This design was run with modified .lib files in place of the original ASAP7 PDK's. Gate delays, capacitances and power were changed (see the excerpt below), so these are not the results of the original ASAP7. The PDK's .lef, .gds and wire RC files are unchanged.

--- src/rtl/uart_tx_buffered_pkg.sv ---
// Shared definitions for the UART transmit path: FSM state encodings and
// baud-rate helpers, so the receive side can reuse the same values.
package uart_tx_buffered_pkg;

    // 2-bit line FSM state encodings
    typedef enum logic [1:0] {
        ST_IDLE  = 2'd0,
        ST_START = 2'd1,
        ST_DATA  = 2'd2,
        ST_STOP  = 2'd3
    } tx_state_e;

    // Clock cycles per serial bit, integer-truncated
    function automatic int clks_per_bit(input int clk_hz, input int baud);
        return clk_hz / baud;
    endfunction

    // True when n is a non-zero power of two
    function automatic bit is_pow2(input int n);
        return (n > 0) && ((n & (n - 1)) == 0);
    endfunction

endpackage

--- src/rtl/uart_tx_buffered_sync_fifo.sv ---
// Small synchronous FIFO, first-word fall-through: rd_data is valid while
// empty is low. A write while full is dropped even if a pop happens in the
// same cycle.
module sync_fifo
    import uart_tx_buffered_pkg::*;
#(
    parameter int WIDTH = 8,
    parameter int DEPTH = 16
) (
    input  logic             clk,
    input  logic             rst,
    input  logic             wr_en,
    input  logic [WIDTH-1:0] wr_data,
    input  logic             rd_en,
    output logic [WIDTH-1:0] rd_data,
    output logic             full,
    output logic             empty
);
    localparam int AW = $clog2(DEPTH);
    localparam int CW = AW + 1;

    if (DEPTH < 2 || !is_pow2(DEPTH)) begin : g_depth_chk
        $error("sync_fifo: DEPTH must be a power of two and at least 2");
    end

    logic [WIDTH-1:0] mem_q [DEPTH];
    logic [AW-1:0]    wr_ptr_q, wr_ptr_d;
    logic [AW-1:0]    rd_ptr_q, rd_ptr_d;
    logic [CW-1:0]    count_q, count_d;
    logic             full_q, full_d;
    logic             empty_q, empty_d;
    logic             wr_ok, rd_ok;

    assign wr_ok   = wr_en & ~full_q;
    assign rd_ok   = rd_en & ~empty_q;
    assign rd_data = mem_q[rd_ptr_q];
    assign full    = full_q;
    assign empty   = empty_q;

    // Next pointers/occupancy; flags follow the next count so they are registered
    always_comb begin
        wr_ptr_d = wr_ok ? wr_ptr_q + AW'(1) : wr_ptr_q;
        rd_ptr_d = rd_ok ? rd_ptr_q + AW'(1) : rd_ptr_q;
        count_d  = count_q;
        case ({wr_ok, rd_ok})
            2'b10:   count_d = count_q + CW'(1);
            2'b01:   count_d = count_q - CW'(1);
            default: count_d = count_q;
        endcase
        full_d  = (count_d == CW'(DEPTH));
        empty_d = (count_d == '0);
    end

    // Pointer, count and flag registers
    always_ff @(posedge clk) begin
        if (rst) begin
            wr_ptr_q <= '0;
            rd_ptr_q <= '0;
            count_q  <= '0;
            full_q   <= 1'b0;
            empty_q  <= 1'b1;
        end else begin
            wr_ptr_q <= wr_ptr_d;
            rd_ptr_q <= rd_ptr_d;
            count_q  <= count_d;
            full_q   <= full_d;
            empty_q  <= empty_d;
        end
    end

    // Storage array, written only on accepted writes
    always_ff @(posedge clk) begin
        if (wr_ok) begin
            mem_q[wr_ptr_q] <= wr_data;
        end
    end

endmodule

--- src/rtl/uart_tx_buffered.sv ---
// Buffered 8N1 UART transmitter: bytes queue in a FIFO and a baud-timed FSM
// shifts them out LSB first, back to back with no idle gap between frames.
module uart_tx_buffered
    import uart_tx_buffered_pkg::*;
#(
    parameter int CLK_HZ     = 12000000,
    parameter int BAUD       = 115200,
    parameter int FIFO_DEPTH = 16
) (
    input  logic       clk,
    input  logic       rst,
    input  logic       wr_en,
    input  logic [7:0] wr_data,
    output logic       full,
    output logic       empty,
    output logic       busy,
    output logic       uart_tx
);
    localparam int CPB = clks_per_bit(CLK_HZ, BAUD);
    localparam int BW  = (CPB < 2) ? 1 : $clog2(CPB);

    if (CPB < 2) begin : g_cpb_chk
        $error("uart_tx_buffered: CLK_HZ/BAUD must be at least 2");
    end

    tx_state_e   state_q, state_d;
    logic [BW-1:0] baud_q, baud_d;
    logic [2:0]  bit_cnt_q, bit_cnt_d;
    logic [7:0]  shift_q, shift_d;
    logic        tx_q, tx_d;
    logic        bit_done;
    logic        pop;
    logic [7:0]  fifo_data;
    logic        fifo_empty;

    sync_fifo #(
        .WIDTH (8),
        .DEPTH (FIFO_DEPTH)
    ) u_fifo (
        .clk     (clk),
        .rst     (rst),
        .wr_en   (wr_en),
        .wr_data (wr_data),
        .rd_en   (pop),
        .rd_data (fifo_data),
        .full    (full),
        .empty   (fifo_empty)
    );

    assign empty    = fifo_empty;
    assign bit_done = (baud_q == BW'(CPB - 1));
    assign busy     = (state_q != ST_IDLE);
    assign uart_tx  = tx_q;

    // State register and datapath registers
    always_ff @(posedge clk) begin
        if (rst) begin
            state_q   <= ST_IDLE;
            baud_q    <= '0;
            bit_cnt_q <= '0;
            shift_q   <= '0;
            tx_q      <= 1'b1;
        end else begin
            state_q   <= state_d;
            baud_q    <= baud_d;
            bit_cnt_q <= bit_cnt_d;
            shift_q   <= shift_d;
            tx_q      <= tx_d;
        end
    end

    // Next-state logic; pops happen from IDLE or at the end of the stop bit
    always_comb begin
        state_d = state_q;
        pop     = 1'b0;
        case (state_q)
            ST_IDLE: begin
                if (!fifo_empty) begin
                    pop     = 1'b1;
                    state_d = ST_START;
                end
            end
            ST_START: if (bit_done) state_d = ST_DATA;
            ST_DATA:  if (bit_done && bit_cnt_q == 3'd7) state_d = ST_STOP;
            ST_STOP: begin
                if (bit_done) begin
                    if (!fifo_empty) begin
                        pop     = 1'b1;
                        state_d = ST_START;
                    end else begin
                        state_d = ST_IDLE;
                    end
                end
            end
            default: state_d = ST_IDLE;
        endcase
    end

    // Outputs/datapath: baud counter restarts at each bit, so at every state entry;
    // line level is registered from the next state to stay glitch-free
    always_comb begin
        baud_d    = (state_q == ST_IDLE || bit_done) ? '0 : baud_q + BW'(1);
        bit_cnt_d = bit_cnt_q;
        shift_d   = shift_q;
        if (pop) begin
            bit_cnt_d = '0;
            shift_d   = fifo_data;
        end else if (state_q == ST_DATA && bit_done) begin
            bit_cnt_d = bit_cnt_q + 3'd1;
            shift_d   = {1'b0, shift_q[7:1]};
        end
        case (state_d)
            ST_START: tx_d = 1'b0;
            ST_DATA:  tx_d = shift_d[0];
            default:  tx_d = 1'b1;
        endcase
    end

endmodule
--- config.mk ---
export PLATFORM = asap7
export DESIGN_NAME = uart_tx_buffered
export DESIGN_NICKNAME = d
export VERILOG_FILES = /design/src/rtl/uart_tx_buffered_pkg.sv /design/src/rtl/uart_tx_buffered_sync_fifo.sv /design/src/rtl/uart_tx_buffered.sv
export SDC_FILE = /design/constraint.sdc
export NUM_CORES = 1
export LEC_CHECK = 0
export BUFFER_PORTS_ARGS = -buffer_cell BUFx2_ASAP7_75t_R
export CORE_MARGIN = 3
export CORE_UTILIZATION = 35
export CORNER = WC
export DETAILED_ROUTE_END_ITERATION = 12
export SKIP_CTS_REPAIR_TIMING = 1
export SLEW_MARGIN = 20
export SYNTH_ARGS = -nofsm -noshare
export SYNTH_HDL_FRONTEND = slang
export SYNTH_SLANG_ARGS = --single-unit
export WC_NLDM_LIB_FILES = /design/modified/asap7sc7p5t_AO_RVT_SS_nldm_211120.lib /design/modified/asap7sc7p5t_INVBUF_RVT_SS_nldm_220122.lib /design/modified/asap7sc7p5t_OA_RVT_SS_nldm_211120.lib /design/modified/asap7sc7p5t_SIMPLE_RVT_SS_nldm_211120.lib /design/modified/asap7sc7p5t_SEQ_RVT_SS_nldm_220123.lib
--- constraint.sdc ---
# times in ps, capacitances in fF
create_clock -name clk -period 480 [get_ports clk]
set_clock_uncertainty 5 [all_clocks]
set_input_delay 24 -clock clk [delete_from_list [all_inputs] [get_ports clk]]
set_output_delay 24 -clock clk [all_outputs]
set_load 0.5 [all_outputs]
--- asap7_excerpts/config.mk ---
# From asap7/config.mk (excerpt)
# A value set with ?= is a default, which the design's own settings replace.
export DONT_USE_CELLS          = *x1p*_ASAP7* *xp*_ASAP7*
export DONT_USE_CELLS          += SDF* ICG*
export MIN_ROUTING_LAYER       ?= M2
export MIN_CLK_ROUTING_LAYER   ?= M4
export MAX_ROUTING_LAYER       ?= M7
--- asap7_excerpts/tech.lef ---
# From asap7/lef/asap7_tech_1x_201209.lef (excerpt)
LAYER M2
  TYPE ROUTING ;
  DIRECTION HORIZONTAL ;
  WIDTH 0.018 ;
  PITCH 0.045 0.036 ;
END M2
LAYER M3
  TYPE ROUTING ;
  DIRECTION VERTICAL ;
  PITCH 0.036 ;
  WIDTH 0.018 ;
END M3
LAYER M4
  TYPE ROUTING ;
  DIRECTION HORIZONTAL ;
  PITCH 0.048 ;
  WIDTH 0.024 ;
END M4
LAYER M5
  TYPE ROUTING ;
  DIRECTION VERTICAL ;
  PITCH 0.048 ;
  WIDTH 0.024 ;
END M5
LAYER M6
  TYPE ROUTING ;
  DIRECTION HORIZONTAL ;
  PITCH 0.064 ;
  WIDTH 0.032 ;
END M6
LAYER M7
  TYPE ROUTING ;
  DIRECTION VERTICAL ;
  PITCH 0.064 ;
  WIDTH 0.032 ;
  TYPE ROUTING ;
  DIRECTION VERTICAL ;
END M7
# From asap7/lef/asap7sc7p5t_28_R_1x_220121a.lef (excerpt)
SITE asap7sc7p5t
  CLASS CORE ;
  SIZE 0.054 BY 0.270 ;
END asap7sc7p5t
--- asap7_excerpts/setRC.tcl ---
# From asap7/setRC.tcl (excerpt)
# Resistance in kohm and capacitance in fF, per um of wire. Final timing uses extracted values instead.
set_layer_rc -layer M2 -resistance 4.62311E-02 -capacitance 1.84542E-01
set_layer_rc -layer M3 -resistance 3.63251E-02 -capacitance 1.53955E-01
set_layer_rc -layer M4 -resistance 2.03083E-02 -capacitance 1.89434E-01
set_layer_rc -layer M5 -resistance 1.93005E-02 -capacitance 1.71593E-01
set_layer_rc -layer M6 -resistance 1.18619E-02 -capacitance 1.76146E-01
set_layer_rc -layer M7 -resistance 1.25311E-02 -capacitance 1.47030E-01
set_wire_rc -signal -resistance 3.23151E-02 -capacitance 1.73323E-01
set_wire_rc -clock -resistance 5.13971E-02 -capacitance 1.44549E-01
--- asap7_excerpts/modified/cells.lib ---
/* modified .lib (not the original values) */
/* Excerpt of the modified library that the flow read. Cells: for some kinds of gate, the type with
   the most total area after synthesis of run 1. It also covers part of the worst setup path after
   layout of run 1. Delay tables are given for some arcs of that path, cut to the rows and columns
   near its slews and loads. Of an arc's conditions, only those that set its delay on the path are
   kept. The other tables are samples, cut to their first index points. Units and nominal
   conditions, the same in each file, are given once. Other cells, attributes and tables are
   omitted. */
/* /design/modified/asap7sc7p5t_AO_RVT_SS_nldm_211120.lib (modified) */
library (asap7sc7p5t_AO_RVT_SS_nldm_211120) {
  delay_model : table_lookup;
  capacitive_load_unit (1,ff);
  leakage_power_unit : "1pW";
  time_unit : "1ps";
  voltage_unit : "1V";
  nom_voltage : 0.63;
  lu_table_template (delay_template_7x7_x1) {
    variable_1 : input_net_transition;
    variable_2 : total_output_net_capacitance;
  }
  cell (AO21x1_ASAP7_75t_R) {
    area : 0.08748;
    leakage_power () {
      value : 1451.97;
    }
    pin (Y) {
      direction : output;
      function : "(A1 * A2) + (B)";
    }
    pin (A1) {
      direction : input;
      capacitance : 0.411605;
    }
    pin (A2) {
      direction : input;
      capacitance : 0.422602;
    }
    pin (B) {
      direction : input;
      capacitance : 0.423313;
    }
  }
  cell (AOI21x1_ASAP7_75t_R) {
    area : 0.11664;
    pin (Y) {
      direction : output;
      function : "(!A1 * !B) + (!A2 * !B)";
      timing () {
        related_pin : "A1";
        timing_sense : negative_unate;
        timing_type : combinational;
        cell_rise (delay_template_7x7_x1) {
          index_1 ("20, 40");
          index_2 ("0.72, 1.44, 2.88, 5.76");
          values ( \
            "11.5715, 14.6607, 20.6617, 32.4847", \
            "13.7874, 17.409, 23.7034, 35.6047" \
          );
        }
      }
    }
    pin (A1) {
      direction : input;
      capacitance : 0.82356;
    }
    pin (A2) {
      direction : input;
      capacitance : 0.708282;
    }
    pin (B) {
      direction : input;
      capacitance : 0.85308;
    }
  }
}
/* /design/modified/asap7sc7p5t_INVBUF_RVT_SS_nldm_220122.lib (modified) */
library (asap7sc7p5t_INVBUF_RVT_SS_nldm_211120) {
  lu_table_template (delay_template_7x7_x1) {
    variable_1 : input_net_transition;
    variable_2 : total_output_net_capacitance;
  }
  power_lut_template (power_template_7x7_x1) {
    variable_1 : input_transition_time;
    variable_2 : total_output_net_capacitance;
  }
  cell (BUFx2_ASAP7_75t_R) {
    area : 0.0729;
    leakage_power () {
      value : 886.373;
    }
    pin (Y) {
      direction : output;
      function : "A";
      timing () {
        related_pin : "A";
        timing_sense : positive_unate;
        timing_type : combinational;
        cell_rise (delay_template_7x7_x1) {
          index_1 ("5, 10");
          index_2 ("1.44, 2.88, 5.76");
          values ( \
            "17.085, 20.7934, 27.5558", \
            "18.4129, 22.1379, 28.8308" \
          );
        }
      }
      internal_power () {
        related_pin : "A";
        rise_power (power_template_7x7_x1) {
          index_1 ("5, 10, 20");
          index_2 ("1.44, 2.88");
          values ( \
            "0.0848991, 0.088766", \
            "0.0837254, 0.0874628", \
            "0.0811431, 0.0843101" \
          );
        }
      }
    }
    pin (A) {
      direction : input;
      capacitance : 0.531825;
    }
  }
  cell (INVx1_ASAP7_75t_R) {
    area : 0.04374;
    leakage_power () {
      value : 332.364;
    }
    pin (Y) {
      direction : output;
      function : "!A";
      timing () {
        related_pin : "A";
        timing_sense : negative_unate;
        timing_type : combinational;
        cell_rise (delay_template_7x7_x1) {
          index_1 ("20, 40, 80");
          index_2 ("0.72, 1.44, 2.88");
          values ( \
            "11.1033, 14.621, 21.4004", \
            "14.7224, 19.5831, 26.9412", \
            "19.5128, 26.2811, 36.4445" \
          );
        }
      }
    }
    pin (A) {
      direction : input;
      capacitance : 0.567191;
    }
  }
}
/* /design/modified/asap7sc7p5t_OA_RVT_SS_nldm_211120.lib (modified) */
library (asap7sc7p5t_OA_RVT_SS_nldm_211120) {
  lu_table_template (delay_template_7x7_x1) {
    variable_1 : input_net_transition;
    variable_2 : total_output_net_capacitance;
  }
  cell (OA211x2_ASAP7_75t_R) {
    area : 0.11664;
    leakage_power () {
      value : 1301.94;
    }
    pin (Y) {
      direction : output;
      function : "(A1 * B * C) + (A2 * B * C)";
      timing () {
        related_pin : "A1";
        timing_sense : positive_unate;
        timing_type : combinational;
        cell_rise (delay_template_7x7_x1) {
          index_1 ("5, 10, 20");
          index_2 ("1.44, 2.88, 5.76");
          values ( \
            "27.2404, 31.938, 39.8015", \
            "28.2394, 32.9255, 40.7985", \
            "30.3715, 35.0713, 42.9306" \
          );
        }
      }
    }
    pin (A1) {
      direction : input;
      capacitance : 0.38464;
    }
    pin (A2) {
      direction : input;
      capacitance : 0.409193;
    }
    pin (B) {
      direction : input;
      capacitance : 0.310201;
    }
    pin (C) {
      direction : input;
      capacitance : 0.318883;
    }
  }
}
/* /design/modified/asap7sc7p5t_SIMPLE_RVT_SS_nldm_211120.lib (modified) */
library (asap7sc7p5t_SIMPLE_RVT_SS_nldm_211120) {
  lu_table_template (delay_template_7x7_x1) {
    variable_1 : input_net_transition;
    variable_2 : total_output_net_capacitance;
  }
  power_lut_template (power_template_7x7_x1) {
    variable_1 : input_transition_time;
    variable_2 : total_output_net_capacitance;
  }
  cell (AND2x4_ASAP7_75t_R) {
    area : 0.1458;
    pin (Y) {
      direction : output;
      function : "(A * B)";
      timing () {
        related_pin : "B";
        timing_sense : positive_unate;
        timing_type : combinational;
        cell_rise (delay_template_7x7_x1) {
          index_1 ("20, 40");
          index_2 ("2.88, 5.76");
          values ( \
            "31.0735, 36.5652", \
            "37.1111, 42.5921" \
          );
        }
      }
    }
    pin (A) {
      direction : input;
      capacitance : 0.781307;
    }
    pin (B) {
      direction : input;
      capacitance : 0.750196;
    }
  }
  cell (AND3x1_ASAP7_75t_R) {
    area : 0.08748;
    leakage_power () {
      value : 919.758;
    }
    pin (Y) {
      direction : output;
      function : "(A * B * C)";
    }
    pin (A) {
      direction : input;
      capacitance : 0.449908;
    }
    pin (B) {
      direction : input;
      capacitance : 0.419129;
    }
    pin (C) {
      direction : input;
      capacitance : 0.418481;
    }
  }
  cell (FAx1_ASAP7_75t_R) {
    area : 0.20412;
    leakage_power () {
      value : 2213.03;
    }
    pin (CON) {
      direction : output;
      function : "(!A * !B) + (!A * !CI) + (!B * !CI)";
      timing () {
        related_pin : "A";
        timing_sense : negative_unate;
        timing_type : combinational;
        when : "(!B * CI)";
        cell_fall (delay_template_7x7_x1) {
          index_1 ("5, 10, 20");
          index_2 ("1.44, 2.88");
          values ( \
            "29.5996, 43.4852", \
            "31.4966, 45.3332", \
            "34.6909, 48.6702" \
          );
        }
      }
    }
    pin (SN) {
      direction : output;
      function : "(A * B * !CI) + (A * !B * CI) + (!A * B * CI) + (!A * !B * !CI)";
    }
    pin (A) {
      direction : input;
      capacitance : 1.95045;
    }
    pin (B) {
      direction : input;
      capacitance : 2.13413;
    }
    pin (CI) {
      direction : input;
      capacitance : 1.61948;
    }
  }
  cell (NAND2x1_ASAP7_75t_R) {
    area : 0.08748;
    leakage_power () {
      value : 683.333;
    }
    pin (Y) {
      direction : output;
      function : "(!A) + (!B)";
      timing () {
        related_pin : "A";
        timing_sense : negative_unate;
        timing_type : combinational;
        cell_rise (delay_template_7x7_x1) {
          index_1 ("5, 10, 20");
          index_2 ("0.72, 1.44, 2.88");
          values ( \
            "14.6433, 19.2865, 28.3773", \
            "16.2518, 20.9348, 30.0633", \
            "19.7125, 24.3672, 33.4959" \
          );
        }
      }
      internal_power () {
        related_pin : "B";
        rise_power (power_template_7x7_x1) {
          index_1 ("5, 10");
          index_2 ("0.72, 1.44");
          values ( \
            "0.114577, 0.118161", \
            "0.109871, 0.114359" \
          );
        }
      }
    }
    pin (A) {
      direction : input;
      capacitance : 1.06363;
    }
    pin (B) {
      direction : input;
      capacitance : 1.06311;
    }
  }
  cell (NOR2x1_ASAP7_75t_R) {
    area : 0.08748;
    leakage_power () {
      value : 770.942;
    }
    pin (Y) {
      direction : output;
      function : "(!A * !B)";
      timing () {
        related_pin : "B";
        timing_sense : negative_unate;
        timing_type : combinational;
        cell_rise (delay_template_7x7_x1) {
          index_1 ("10, 20, 40");
          index_2 ("0.72, 1.44");
          values ( \
            "9.44692, 12.7835", \
            "11.5597, 14.873", \
            "14.3452, 18.8033" \
          );
        }
      }
    }
    pin (A) {
      direction : input;
      capacitance : 0.742762;
    }
    pin (B) {
      direction : input;
      capacitance : 0.754967;
    }
  }
  cell (OR3x1_ASAP7_75t_R) {
    area : 0.08748;
    leakage_power () {
      value : 636.922;
    }
    pin (Y) {
      direction : output;
      function : "(A) + (B) + (C)";
    }
    pin (A) {
      direction : input;
      capacitance : 0.593113;
    }
    pin (B) {
      direction : input;
      capacitance : 0.551775;
    }
    pin (C) {
      direction : input;
      capacitance : 0.552338;
    }
  }
  cell (OR4x1_ASAP7_75t_R) {
    area : 0.10206;
    pin (Y) {
      direction : output;
      function : "(A) + (B) + (C) + (D)";
      timing () {
        related_pin : "B";
        timing_sense : positive_unate;
        timing_type : combinational;
        cell_fall (delay_template_7x7_x1) {
          index_1 ("40, 80");
          index_2 ("0.72, 1.44, 2.88");
          values ( \
            "57.8364, 63.8961, 73.6044", \
            "65.3329, 71.5356, 81.3463" \
          );
        }
      }
    }
    pin (A) {
      direction : input;
      capacitance : 0.598307;
    }
    pin (B) {
      direction : input;
      capacitance : 0.55067;
    }
    pin (C) {
      direction : input;
      capacitance : 0.546321;
    }
    pin (D) {
      direction : input;
      capacitance : 0.566942;
    }
  }
  cell (XNOR2x2_ASAP7_75t_R) {
    area : 0.16038;
    leakage_power () {
      value : 2984.76;
    }
    pin (Y) {
      direction : output;
      function : "(A * B) + (!A * !B)";
    }
    pin (A) {
      direction : input;
      capacitance : 0.721753;
    }
    pin (B) {
      direction : input;
      capacitance : 0.687033;
    }
  }
  cell (XOR2x2_ASAP7_75t_R) {
    area : 0.16038;
    pin (Y) {
      direction : output;
      function : "(A * !B) + (!A * B)";
      timing () {
        related_pin : "A";
        timing_sense : negative_unate;
        timing_type : combinational;
        when : "B";
        cell_fall (delay_template_7x7_x1) {
          index_1 ("5, 10, 20");
          index_2 ("1.44, 2.88, 5.76");
          values ( \
            "25.9927, 29.0773, 34.2514", \
            "27.0742, 30.0756, 35.2403", \
            "29.1015, 32.1258, 37.3227" \
          );
        }
      }
    }
    pin (A) {
      direction : input;
      capacitance : 0.677804;
    }
    pin (B) {
      direction : input;
      capacitance : 0.720925;
    }
  }
}
/* /design/modified/asap7sc7p5t_SEQ_RVT_SS_nldm_220123.lib (modified) */
library (asap7sc7p5t_SEQ_RVT_SS_nldm_220123) {
  lu_table_template (delay_template_7x7) {
    variable_1 : input_net_transition;
    variable_2 : total_output_net_capacitance;
  }
  power_lut_template (passive_power_template_7x1) {
    variable_1 : input_transition_time;
  }
  cell (DFFHQNx1_ASAP7_75t_R) {
    area : 0.2916;
    leakage_power () {
      value : 2487.11;
    }
    pin (QN) {
      direction : output;
      function : "IQN";
      timing () {
        related_pin : "CLK";
        timing_sense : non_unate;
        timing_type : rising_edge;
        cell_fall (delay_template_7x7) {
          index_1 ("10, 20");
          index_2 ("0.72, 1.44, 2.88, 5.76");
          values ( \
            "45.284, 50.5985, 58.9767, 71.1654", \
            "47.6, 52.9145, 61.2867, 73.4803" \
          );
        }
      }
    }
    pin (CLK) {
      direction : input;
      capacitance : 0.504701;
      internal_power () {
        when : "(!D * !QN)";
        fall_power (passive_power_template_7x1) {
          index_1 ("5, 10");
          values ( \
            "0.374581, 0.372835" \
          );
        }
      }
    }
    pin (D) {
      direction : input;
      capacitance : 0.59294;
    }
    ff (IQN,IQNN) {
      clocked_on : "CLK";
      next_state : "!D";
    }
  }
}
The following results are with the modified .lib, not the original.
# Use of the excerpt's cells after synthesis of run 1
[synth_cells_by_type]
columns = ["cell_type", "count", "area_um2"]
rows = [
  ["DFFHQNx1", 168, 48.989],
  ["NAND2x1", 135, 11.810],
  ["BUFx2", 133, 9.696],
  ["OA211x2", 69, 8.048],
  ["AO21x1", 78, 6.823],
  ["NOR2x1", 56, 4.899],
  ["AND3x1", 51, 4.461],
  ["OR3x1", 51, 4.461],
  ["INVx1", 95, 4.155],
  ["XNOR2x2", 12, 1.925],
  ["XOR2x2", 4, 0.642],
  ["AOI21x1", 3, 0.350],
  ["OR4x1", 3, 0.306],
  ["FAx1", 1, 0.204],
  ["types not in the excerpt (10)", 121, 12.451],
  ["total", 980, 119.221],
]

# Cell delays on the worst setup path of the routed design of run 1
# With extracted wires. A load is pins plus wire; the timer also models wire resistance, so a delay can differ from the table's value at that load.
[layout_launch]
path_type = "register -> register"
launch_clk_at_ps = 85.8
[layout_arcs]
columns = ["cell_type", "pins", "edges", "wire_delay_in_ps", "in_slew_ps", "load_fF", "cell_delay_ps"]
rows = [
  ["DFFHQNx1", "CLK -> QN", "rise -> fall", 0.0, 17.7, 2.66, 59.4],
  ["OR3x1", "A -> Y", "fall -> fall", 0.1, 34.1, 1.13, 48.2],
  ["OR5x1", "A -> Y", "fall -> fall", 0.1, 22.1, 1.62, 66.8],
  ["AOI21x1", "A1 -> Y", "fall -> rise", 0.2, 34.8, 1.75, 18.0],
  ["AND2x4", "B -> Y", "rise -> rise", 0.2, 26.1, 2.31, 31.8],
  ["FAx1", "A -> CON", "rise -> fall", 0.2, 16.1, 2.49, 43.5],
  ["OR4x1", "B -> Y", "fall -> fall", 0.2, 72.0, 0.61, 62.9],
  ["INVx1", "A -> Y", "fall -> rise", 0.0, 21.0, 0.38, 9.6],
  ["AO22x1", "A1 -> Y", "rise -> rise", 0.0, 9.3, 0.73, 20.4],
  ["XOR2x2", "A -> Y", "rise -> fall", 0.1, 14.4, 1.34, 27.7],
  ["NOR2x1", "B -> Y", "fall -> rise", 0.1, 12.1, 1.26, 12.4],
  ["AND2x2", "A -> Y", "rise -> rise", 0.1, 18.5, 0.67, 28.4],
]
[layout_capture]
t_arrival_ps = 516.3
t_required_ps = 545.6
setup_slack_ps = 29.3

The following results are with the modified .lib, not the original.
==> qor.csv, run 1 <==
stage,metric,value,unit
setup_path,register_to_register_setup_slack,29,ps
floorplanning,starting_utilization_of_the_core_area,35.8,%
clocking,clk_root_buffer_cell,BUFx4_ASAP7_75t_R,
drt,detail_route.wl_per_cell,2.14,um
floorplanning,area_of_the_core,333,um2
place,buffer_ports.inserted,14,
finish,drive_above_1_share,30.0,%
floorplanning,std_cell_rows,67,
power,power.density_cell_area,7600,nW/um2
timing,tns,0,ps
setup_path,timing.critical_path.cells,OR3x1 > OR5x1 > AOI21x1 > AND2x4 > FAx1 > OR4x1 > INVx1 > AO22x1 > XOR2x2 > NOR2x1 > AND2x2,
timing,finalCriticalPeriod,451,ps
setup_path,worst-setup-path-type,reg -> reg,
setup_path,worst_ep_required_time,546,ps
finish,area_delta_synth_final,3.93,%
floorplanning,die-width,24.5,um
finish,final_design_area_no_fill,124,um2
clocking,clock_latency,87,ps
synth,count_of_yosys_warnings_during_synthesis,1,
drt,first_drt_iteration_drcs,164,
global_routing,grt_max_degree,56,
setup_path,cp.arrival,516,ps
synth,synthFlopType,DFFHQNx1_ASAP7_75t_R,
drt,dr_total_vias,7685,
min_path,worstHoldPathType,in -> reg,
setup_path,r2r_start,baud_q[2]$_SDFF_PP0_,
synth,synth-seq-cells,168,
place,gpl.final_weighted_congestion,0.560,
setup_path,rr_worst_depth,11,
setup_path,startpoint_type,register,
clocking,cts_max_path_buffers,2,
drt,antenna_violating_nets_post_route,0,
setup_path,crit_path_cell_count,11,
floorplanning,die-height,24.5,um
floorplanning,design.portCount,15,
timing,slew-limit-headroom,41.3,%
finish,fillers,1563,
synth,synth_top_cell_area_share,41.1,%
global_routing,grt_overflow,0,
synth,synth_top_cells_by_count,"DFFHQNx1_ASAP7_75t_R, NAND2x1_ASAP7_75t_R, BUFx2_ASAP7_75t_R",
setup_path,cp_slowest_cell,OR5x1_ASAP7_75t_R,
timing,worst-slew-pin-transition,188,ps
timing,setup_viol,0,
global_routing,number_of_global_route_vias_before_repair,6531,
clocking,cts.sinks,168,
synth,asyncSetResetFlopFracSynth,0,%
timing,report.final.hold_viol_count,0,
synth,syn_area,119,um2
drt,drt_first_pass_iters,4,
timing,finalHoldWorstSlack,8.39,ps
synth,postSynthAreaPerCell,0.122,um2
place,post_dp_area,116,um2
global_routing,grt_pass1_wl,3400,um
setup_path,worstPathMaxFanout,4,
power,vdd_ir_drop_max,2.35,mV
setup_path,crit_buf_inv,1,
timing,final.period_utilization,93.9,%
finish,antennaDiodeCount,0,
clocking,clk_transition_reported_paths,18,ps
finish,nNetsFinal,943,
status,status,finished clean,
setup_path,timing.critical_path.max_delay_family,simple AND/OR/NAND/NOR gates,
synth,synth.area.top_cells,"DFFHQNx1_ASAP7_75t_R, NAND2x1_ASAP7_75t_R, BUFx2_ASAP7_75t_R, OA211x2_ASAP7_75t_R, OA21x2_ASAP7_75t_R",
setup_path,crit_start,baud_q[2]$_SDFF_PP0_,
setup_path,worst_setup_path_endpoint,u_fifo.full$_SDFF_PP0_,
global_routing,globalRouteTotalUtil,4.44,%
synth,mappedNetlistNets,992,
timing,rsz0062_at_grt,no,
floorplanning,floorplan.die_area,598,um2
place,hpwl,1380,um
synth,proportion_of_synthesized_chip_area_in_sequential_cells,41.1,%
drt,drcViolationCount,0,
timing,final-max-slew-violation-count,0,
synth,ys_types,24,
setup_path,regToRegEndpoint,u_fifo.full$_SDFF_PP0_,
synth,synthMostInstantiatedCell,DFFHQNx1_ASAP7_75t_R,
timing,achievable-frequency,2220,MHz
clocking,cts_tree,done,
synth,synth.largest_area_cell,DFFHQNx1_ASAP7_75t_R,
power,total_leakage_power,1030,nW
synth,post_synth_inst_count,980,
clocking,cts_max_level,4,
run,maxCapViolations,0,
setup_path,critical_path.endpoint_type,register,
setup_path,slowest_delay,67,ps
drt,via_per_inst,7.13,
drt,routed_wl,2300,um
clocking,cts_buf_count,17,
metrics by stage:
step | setup WS, ps | std cells | util, % | total power, mW
after floorplan | -4.15 | 980 | - | 0.703
after global placement | 36.0 | 1018 | 35.0 | 0.714
after detailed placement | 29.8 | 1018 | 35.0 | 0.715
after CTS | 29.9 | 1050 | 36.6 | 0.943
after global routing | 12.4 | 1078 | 37.2 | 0.977
final | 29.3 | 1078 | 37.2 | 0.942
sequential cells by signal, summed over array words and instances (netlist names), named ones only:
register         count
u_fifo.mem_q       128
u_fifo.rd_ptr_q      4
bit_cnt_q            3
baud_q               7
state_q              2
u_fifo.full          1
u_fifo.wr_ptr_q      4
shift_q              8
uart_tx              1
u_fifo.empty         1
u_fifo.count_q       5
worst min path at each step:
stage | cells past startpoint | to | startpoint | slack [ps]
after global routing | 5 | state_q[0]$_SDFF_PP0_ | rst | 5
after global placement | 1 | u_fifo.count_q[1]$_SDFF_PP0_ | u_fifo.count_q[1]$_SDFF_PP0_ | 48
after CTS | 2 | state_q[1]$_SDFF_PP0_ | rst | -42
final | 5 | state_q[0]$_SDFF_PP0_ | rst | 8
after detailed placement | 1 | u_fifo.count_q[1]$_SDFF_PP0_ | u_fifo.count_q[1]$_SDFF_PP0_ | 47
after floorplan | 2 | state_q[1]$_SDFF_PP0_ | rst | 42
where the power goes:
part	internal [mW]	switching (mW)	total (mW)
clock	0.0848	0.146	0.230
combinational	0.165	0.142	0.308
sequential	0.360	0.0439	0.404
cells in the final DEF (no fill, tap or decap), types with 2 or more instances in the layout:
| cell type | n |
|---|---|
| AND2x2_ASAP7_75t_R | 18 |
| AND3x1_ASAP7_75t_R | 51 |
| AND4x1_ASAP7_75t_R | 3 |
| AND5x1_ASAP7_75t_R | 4 |
| AO21x1_ASAP7_75t_R | 78 |
| AO22x1_ASAP7_75t_R | 3 |
| AOI21x1_ASAP7_75t_R | 3 |
| BUFx10_ASAP7_75t_R | 17 |
| BUFx2_ASAP7_75t_R | 62 |
| BUFx4f_ASAP7_75t_R | 2 |
| BUFx5_ASAP7_75t_R | 2 |
| DFFHQNx1_ASAP7_75t_R | 166 |
| INVx1_ASAP7_75t_R | 95 |
| INVx4_ASAP7_75t_R | 2 |
| INVx5_ASAP7_75t_R | 4 |
| INVx6_ASAP7_75t_R | 4 |
| NAND2x1_ASAP7_75t_R | 135 |
| NOR2x1_ASAP7_75t_R | 56 |
| OA211x2_ASAP7_75t_R | 69 |
| OA21x2_ASAP7_75t_R | 77 |
| OAI21x1_ASAP7_75t_R | 8 |
| OR2x2_ASAP7_75t_R | 3 |
| OR3x1_ASAP7_75t_R | 51 |
| OR4x1_ASAP7_75t_R | 3 |
| OR5x1_ASAP7_75t_R | 2 |
| XNOR2x2_ASAP7_75t_R | 12 |
| XOR2x2_ASAP7_75t_R | 4 |
metal layers:
metal  vias to the layer above  global-route usage [%]  wire length (um)
M1                        3068                       -                 -
M2                        4324                    11.1              1050
M3                         264                    8.39              1070
M4                          29                    1.14               143
M5                           0                   0.906                39
M6                           0                       0                 0
M7                           -                       0                 0
cell type report:
class / count / area, um2 / share of cell area (%)
Inverter: 95 / 4.16 / 3.35
Sequential cell: 168 / 49.0 / 39.6
Multi-Input combinational cell: 584 / 56.4 / 45.6
Timing Repair Buffer: 65 / 4.97 / 4.01
Clock inverter: 12 / 1.72 / 1.39
Clock buffer: 20 / 3.67 / 2.97
Tap cell: 134 / 3.91 / 3.15
kinds of logic after synthesis:
kind of cell / synth area share [%]
AND/OR/NAND/NOR: 24.3
AO/OA/AOI/OAI: 20.6
buffers and inverters: 11.6
flip-flops: 41.1
XOR/XNOR: 2.15
adder cells (fa/ha/maj): 0.171
worst min-delay path: stages:
cell and delay (ps):
BUFx2_ASAP7_75t_R 14, BUFx2_ASAP7_75t_R 16, BUFx2_ASAP7_75t_R 17, BUFx2_ASAP7_75t_R 26
NOR2x1_ASAP7_75t_R 14
No activity file was read; power rests on OpenSTA's default activity.
==> run 2, diff against run 1 <==
==> constraint.sdc (replaced) <==
# times in ps, capacitances in fF
create_clock -name clk -period 480 [get_ports clk]
set_clock_uncertainty 5 [all_clocks]
set_input_delay 0 -clock clk [delete_from_list [all_inputs] [get_ports clk]]
set_output_delay 0 -clock clk [all_outputs]
set_load 0.5 [all_outputs]
The following results are with the modified .lib, not the original.
==> run 2 against run 1 <==
  * Via count is 0.74% lower
  * Critical endpoint unchanged
  * Largest cell class unchanged
  * Clock power barely moved
  * Die area is the same
==> qor.csv, run 2 (same netlist as run 1, synthesis figures left out) <==
stage,metric,value,unit
power,vdd_ir_drop_max,2.36,mV
power,intPower,0.612,mW
finish,nNetsFinal,954,
min_path,min_from,wr_data[7],
finish,registers.top_by_ff_count,u_fifo.mem_q,
setup_path,register_to_register_setup_slack,30,ps
power,share_clk_of_total_power,24.3,%
floorplanning,die-width,24.5,um
global_routing,globalRouteTotalUtil,4.44,%
place,buffer_ports.inserted,14,
power,combinational_share_of_power,33.0,%
setup_path,worst_ep_required_time,546,ps
clocking,cts.sinks,168,
global_routing,grt_pass1_wl,3400,um
status,status,finished clean,
clocking,cts_max_level,4,
drt,drcViolationCount,0,
setup_path,rr_worst_depth,11,
timing,rsz0062_at_grt,no,
setup_path,regToRegEndpoint,u_fifo.full$_SDFF_PP0_,
finish,instances_no_fill,1089,
timing,worst-slew-pin-transition,190,ps
power,power.density_cell_area,7590,nW/um2
timing,slew-limit-headroom,40.7,%
timing,finalCriticalPeriod,450,ps
global_routing,grt_overflow,0,
power,total_leakage_power,1030,nW
timing,finalWorstSetupSlack,30.3,ps
clocking,cts_tree,done,
clocking,cts_max_path_buffers,2,
place,gpl.final_weighted_congestion,0.560,
finish,most_frequent_standard_cell_in_the_layout_excluding_fill_and_tap_cells,DFFHQNx1_ASAP7_75t_R,
floorplanning,std_cell_rows,67,
clocking,cts_buf_count,17,
drt,routed_wl,2230,um
setup_path,worstPathMaxFanout,4,
timing,setup_viol,0,
timing,final-max-slew-violation-count,0,
floorplanning,floorplan.die_area,598,um2
finish,register_area,49.0,um2
clocking,clk_root_buffer_cell,BUFx4_ASAP7_75t_R,
setup_path,cp.arrival,515,ps
drt,detail_route.wl_per_cell,2.04,um
finish,area_delta_synth_final,4.60,%
place,pre_cts_ws,29.8,ps
run,maxCapViolations,0,
setup_path,r2r_start,baud_q[2]$_SDFF_PP0_,
place,hpwl,1380,um
min_path,hold-path-cell-count,5,
finish,area_used_by_multi_input_combinational_logic,56.4,um2
drt,drt_first_pass_iters,4,
finish,drive_above_1_share,30.8,%
place,post_dp_area,116,um2
floorplanning,design.portCount,15,
timing,final.period_utilization,93.7,%
drt,dr_total_vias,7628,
finish,biggestRegsByFlops,"u_fifo.mem_q: 128 flops, shift_q: 8 flops, baud_q: 7 flops",
drt,first_drt_iteration_drcs,148,
clocking,clk_transition_reported_paths,19,ps
power,netSwitchingPower,0.333,mW
floorplanning,starting_utilization_of_the_core_area,35.8,%
setup_path,critical_path.endpoint_type,register,
global_routing,number_of_global_route_vias_before_repair,6531,
min_path,worstHoldPathType,in -> reg,
finish,antennaDiodeCount,0,
clocking,clock_latency,88,ps
timing,achievable-frequency,2220,MHz
setup_path,worst-setup-path-type,reg -> reg,
timing,report.final.hold_viol_count,0,
setup_path,startpoint_type,register,
min_path,worst_hold_endpoint,u_fifo.mem_q[4][7]$_DFFE_PP_,
drt,antenna_violating_nets_post_route,0,
floorplanning,die-height,24.5,um
finish,largest_register_ff_count,128,
global_routing,grt_max_degree,56,
floorplanning,area_of_the_core,333,um2
power,seqPwrFrac,42.7,%
finish,layout.cells.most_common_list,"DFFHQNx1_ASAP7_75t_R, NAND2x1_ASAP7_75t_R, INVx1_ASAP7_75t_R",
power,power.switching_fraction,35.2,%
drt,via_per_inst,7.00,
finish,final_design_area_no_fill,125,um2
place,cell_count_after_placement,1018,
finish,fillers,1570,
## run 2: layout make-up
cell class	instances	share of cell area, %
clock buffers	20	2.95
clock inverters	12	1.38
inverters	95	3.33
multi-input cells	584	45.3
flip-flops and latches	168	39.3
well taps	134	3.13
repair buffers	76	4.63
## run 2: power by group through the flow
| stage | logic (mW) | registers [mW] | clock network, mW |
|---|---|---|---|
| CTS | 0.305 | 0.404 | 0.233 |
| detailed placement | 0.304 | 0.411 | 0 |
| global placement | 0.302 | 0.412 | 0 |
| floorplan | 0.300 | 0.404 | 0 |
| global route | 0.331 | 0.408 | 0.243 |
| finish | 0.312 | 0.404 | 0.230 |
## run 2: worst max path at each step
stage / start / to / slack [ps] / cells after the start
after floorplan: baud_q[0]$_SDFF_PP0_ / u_fifo.full$_SDFF_PP0_ / -4 / 11
after global placement: baud_q[2]$_SDFF_PP0_ / u_fifo.full$_SDFF_PP0_ / 36 / 11
after detailed placement: baud_q[2]$_SDFF_PP0_ / u_fifo.full$_SDFF_PP0_ / 30 / 11
after CTS: baud_q[2]$_SDFF_PP0_ / u_fifo.full$_SDFF_PP0_ / 30 / 11
after global routing: baud_q[2]$_SDFF_PP0_ / u_fifo.full$_SDFF_PP0_ / 12 / 11
final: baud_q[2]$_SDFF_PP0_ / u_fifo.full$_SDFF_PP0_ / 30 / 11
## run 2: worst max-delay path, cell delays in order, from the launching register on
cell	delay (ps)
DFFHQNx1_ASAP7_75t_R	59
OR3x1_ASAP7_75t_R	48
OR5x1_ASAP7_75t_R	67
AOI21x1_ASAP7_75t_R	18
AND2x4_ASAP7_75t_R	32
FAx1_ASAP7_75t_R	43
OR4x1_ASAP7_75t_R	63
INVx1_ASAP7_75t_R	10
AO22x1_ASAP7_75t_R	20
XOR2x2_ASAP7_75t_R	28
NOR2x1_ASAP7_75t_R	12
AND2x2_ASAP7_75t_R	28
## run 2: per-layer routing
layer	global-route usage, %	vias up	routed length, um
M4	1.14	27	118
M2	11.1	4288	1020
M6	0	0	0
M7	0	-	0
M1	-	3090	-
M3	8.39	223	1040
M5	0.906	0	39
## run 2: through the flow
| stage | power, mW | util (%) | hold WS, ps | setup TNS (ps) |
|---|---|---|---|---|
| final | 0.946 | 37.4 | 5.50 | 0 |
| after global routing | 0.982 | 37.4 | 2.36 | 0 |
| after CTS | 0.943 | 36.6 | -66.4 | 0 |
| after detailed placement | 0.715 | 35.0 | 25.3 | 0 |
| after global placement | 0.714 | 35.0 | 26.2 | 0 |
| after floorplan | 0.703 | - | 18.2 | -4.15 |
==> run 3, diff against run 2 <==
--- a/config.mk
+++ b/config.mk
@@ -10,6 +10,7 @@
 export CORE_UTILIZATION = 35
 export CORNER = WC
 export DETAILED_ROUTE_END_ITERATION = 12
+export PLACE_DENSITY = 0.5
 export SKIP_CTS_REPAIR_TIMING = 1
 export SLEW_MARGIN = 20
 export SYNTH_ARGS = -nofsm -noshare
==> constraint.sdc (replaced) <==
# times in ps, capacitances in fF
create_clock -name clk -period 530 [get_ports clk]
set_clock_uncertainty 5 [all_clocks]
set_input_delay 0 -clock clk [delete_from_list [all_inputs] [get_ports clk]]
set_output_delay 0 -clock clk [all_outputs]
set_load 0.5 [all_outputs]
The following results are with the modified .lib, not the original.
==> run 3 against run 2 <==
  * Sequential cell count stayed put
  * Wire length rose by 9.9%
  * Clock power decreased by 4%
  * Critical path depth is the same
  * Via count is 0.52% higher
  * Count of clock-buffer cells in the layout down 2
  * Cell area rose by 1.0%
  * Power shrank 7.5%
  * Global-route usage is 0.36 points higher
  * Non-clock buffer count is 8 lower
  * Setup slack better by 11 ps
==> qor.csv, run 3 (same netlist as run 1, synthesis figures left out) <==
stage,metric,value,unit
status,status,finished clean,
min_path,hold-path-cell-count,5,
floorplanning,die-width,24.5,um
finish,registers.top_by_ff_count,u_fifo.mem_q,
setup_path,crit_path_frequent_cell,AND2x2_ASAP7_75t_R,
drt,antenna_violating_nets_post_route,0,
setup_path,startpoint_type,register,
clocking,cts_tree,done,
global_routing,m2_usage_in_global_routing,12.3,%
timing,rsz0062_at_grt,no,
drt,via_per_inst,7.09,
finish,antennaDiodeCount,0,
power,vdd_ir_drop_max,1.89,mV
setup_path,register_to_register_setup_slack,41,ps
setup_path,crit_path_cell_count,11,
run,maxCapViolations,0,
global_routing,grt_pass1_wl,3590,um
timing,finalCriticalPeriod,489,ps
setup_path,timing.critical_path.cells,OR3x1 > OR5x1 > AOI21x1 > AND2x2 > FAx1 > OR4x1 > INVx1 > AO22x1 > XOR2x2 > NOR2x1 > AND2x2,
timing,final.period_utilization,92.2,%
drt,detail_route.wl_per_cell,2.26,um
global_routing,globalRouteTotalUtil,4.80,%
drt,first_drt_iteration_drcs,153,
floorplanning,area_of_the_core,333,um2
floorplanning,die-height,24.5,um
setup_path,critical_path.endpoint_type,register,
timing,achievable-frequency,2050,MHz
min_path,min_from,wr_en,
place,buffer_ports.inserted,14,
finish,nNetsFinal,946,
global_routing,grt_max_degree,55,
finish,instances_no_fill,1081,
setup_path,worst_ep_required_time,597,ps
setup_path,crit_start,baud_q[0]$_SDFF_PP0_,
clocking,cts_buf_count,17,
power,power.density_cell_area,6940,nW/um2
setup_path,crit_buf_inv,1,
clocking,clock_latency,89,ps
setup_path,cp.arrival,555,ps
timing,worst-slew-pin-transition,228,ps
timing,tns,0,ps
setup_path,slowest_delay,80,ps
min_path,worstHoldPathType,in -> reg,
clocking,cts.sinks,168,
global_routing,grt.m3_usage,8.79,%
drt,routed_wl,2450,um
finish,fillers,1630,
setup_path,r2r_start,baud_q[0]$_SDFF_PP0_,
timing,final-max-slew-violation-count,0,
clocking,clk_root_buffer_cell,BUFx4_ASAP7_75t_R,
setup_path,timing.critical_path.max_delay_family,simple AND/OR/NAND/NOR gates,
global_routing,grt.busiest_layer,M2,
finish,biggestRegsByFlops,"u_fifo.mem_q: 128 flops, shift_q: 8 flops, baud_q: 7 flops",
drt,drt_first_pass_iters,3,
setup_path,worst-setup-path-type,reg -> reg,
setup_path,regToRegEndpoint,u_fifo.full$_SDFF_PP0_,
clocking,clk_transition_reported_paths,19,ps
clocking,cts_max_path_buffers,2,
global_routing,number_of_global_route_vias_before_repair,6444,
floorplanning,floorplan.die_area,598,um2
finish,layout.cells.most_common_list,"DFFHQNx1_ASAP7_75t_R, NAND2x1_ASAP7_75t_R, INVx1_ASAP7_75t_R",
global_routing,grt_overflow,0,
timing,slew-limit-headroom,28.7,%
floorplanning,std_cell_rows,67,
place,gpl.final_weighted_congestion,0.528,
drt,drcViolationCount,0,
drt,dr_total_vias,7668,
global_routing,global_route.usage.m4,1.22,%
floorplanning,starting_utilization_of_the_core_area,35.8,%
setup_path,rr_worst_depth,11,
finish,most_frequent_standard_cell_in_the_layout_excluding_fill_and_tap_cells,DFFHQNx1_ASAP7_75t_R,
power,total_leakage_power,1030,nW
timing,report.final.hold_viol_count,0,
timing,setup_viol,0,
finish,area_delta_synth_final,5.69,%
place,cell_count_after_placement,1008,
clocking,cts_max_level,4,
setup_path,cp_slowest_cell,OR5x1_ASAP7_75t_R,
timing,finalHoldWorstSlack,3.87,ps
floorplanning,design.portCount,15,
place,hpwl,1540,um
finish,drive_above_1_share,30.2,%
finish,largest_register_ff_count,128,
setup_path,worstPathMaxFanout,5,
min_path,worst_hold_endpoint,u_fifo.count_q[1]$_SDFF_PP0_,
run 3: final cells by class:
type | count | area [um2] | share of cell area, %
multi-input combinational | 584 | 56.4 | 44.7
tap | 134 | 3.91 | 3.10
clock buffer | 18 | 3.48 | 2.77
sequential | 168 | 49.0 | 38.9
timing repair buffer | 68 | 5.15 | 4.08
inverter | 95 | 4.16 | 3.30
clock inverter | 14 | 3.89 | 3.09
run 3: where the power goes:
part	leakage [nW]	switching (mW)	internal, mW
logic	575	0.134	0.151
registers	405	0.0434	0.325
clock network	48.2	0.143	0.0778
run 3: metal layers:
metal	share of wire, %	routed length, um
M7	0	0
M6	0	0
M5	1.9	46
M4	4.9	121
M3	45	1100
M2	48	1180
run 3: metrics by stage:
step / util (%) / setup slack, ps / power (mW) / instance area, um2
floorplan: - / 30.2 / 0.637 / 119
global placement: 34.7 / 46.7 / 0.656 / 116
detailed placement: 34.7 / 43.9 / 0.655 / 116
CTS: 36.9 / 40.8 / 0.875 / 123
global route: 37.8 / 26.9 / 0.909 / 126
finish: 37.8 / 41.4 / 0.875 / 126
run 3: how the worst max path moves through the flow:
| stage | slack (ps) | endpoint |
|---|---|---|
| 2_1_floorplan | 30 | u_fifo.full$_SDFF_PP0_ |
| 3_3_place_gp | 47 | u_fifo.full$_SDFF_PP0_ |
| 3_5_place_dp | 44 | u_fifo.full$_SDFF_PP0_ |
| 4_1_cts | 41 | u_fifo.full$_SDFF_PP0_ |
| 5_1_grt | 27 | u_fifo.full$_SDFF_PP0_ |
| 6_report | 41 | u_fifo.full$_SDFF_PP0_ |
run 3: tightest hold or removal path: stages:
cell and delay, ps:
BUFx2_ASAP7_75t_R 13, BUFx2_ASAP7_75t_R 16, AND2x2_ASAP7_75t_R 40, XNOR2x2_ASAP7_75t_R 29, AOI21x1_ASAP7_75t_R 8
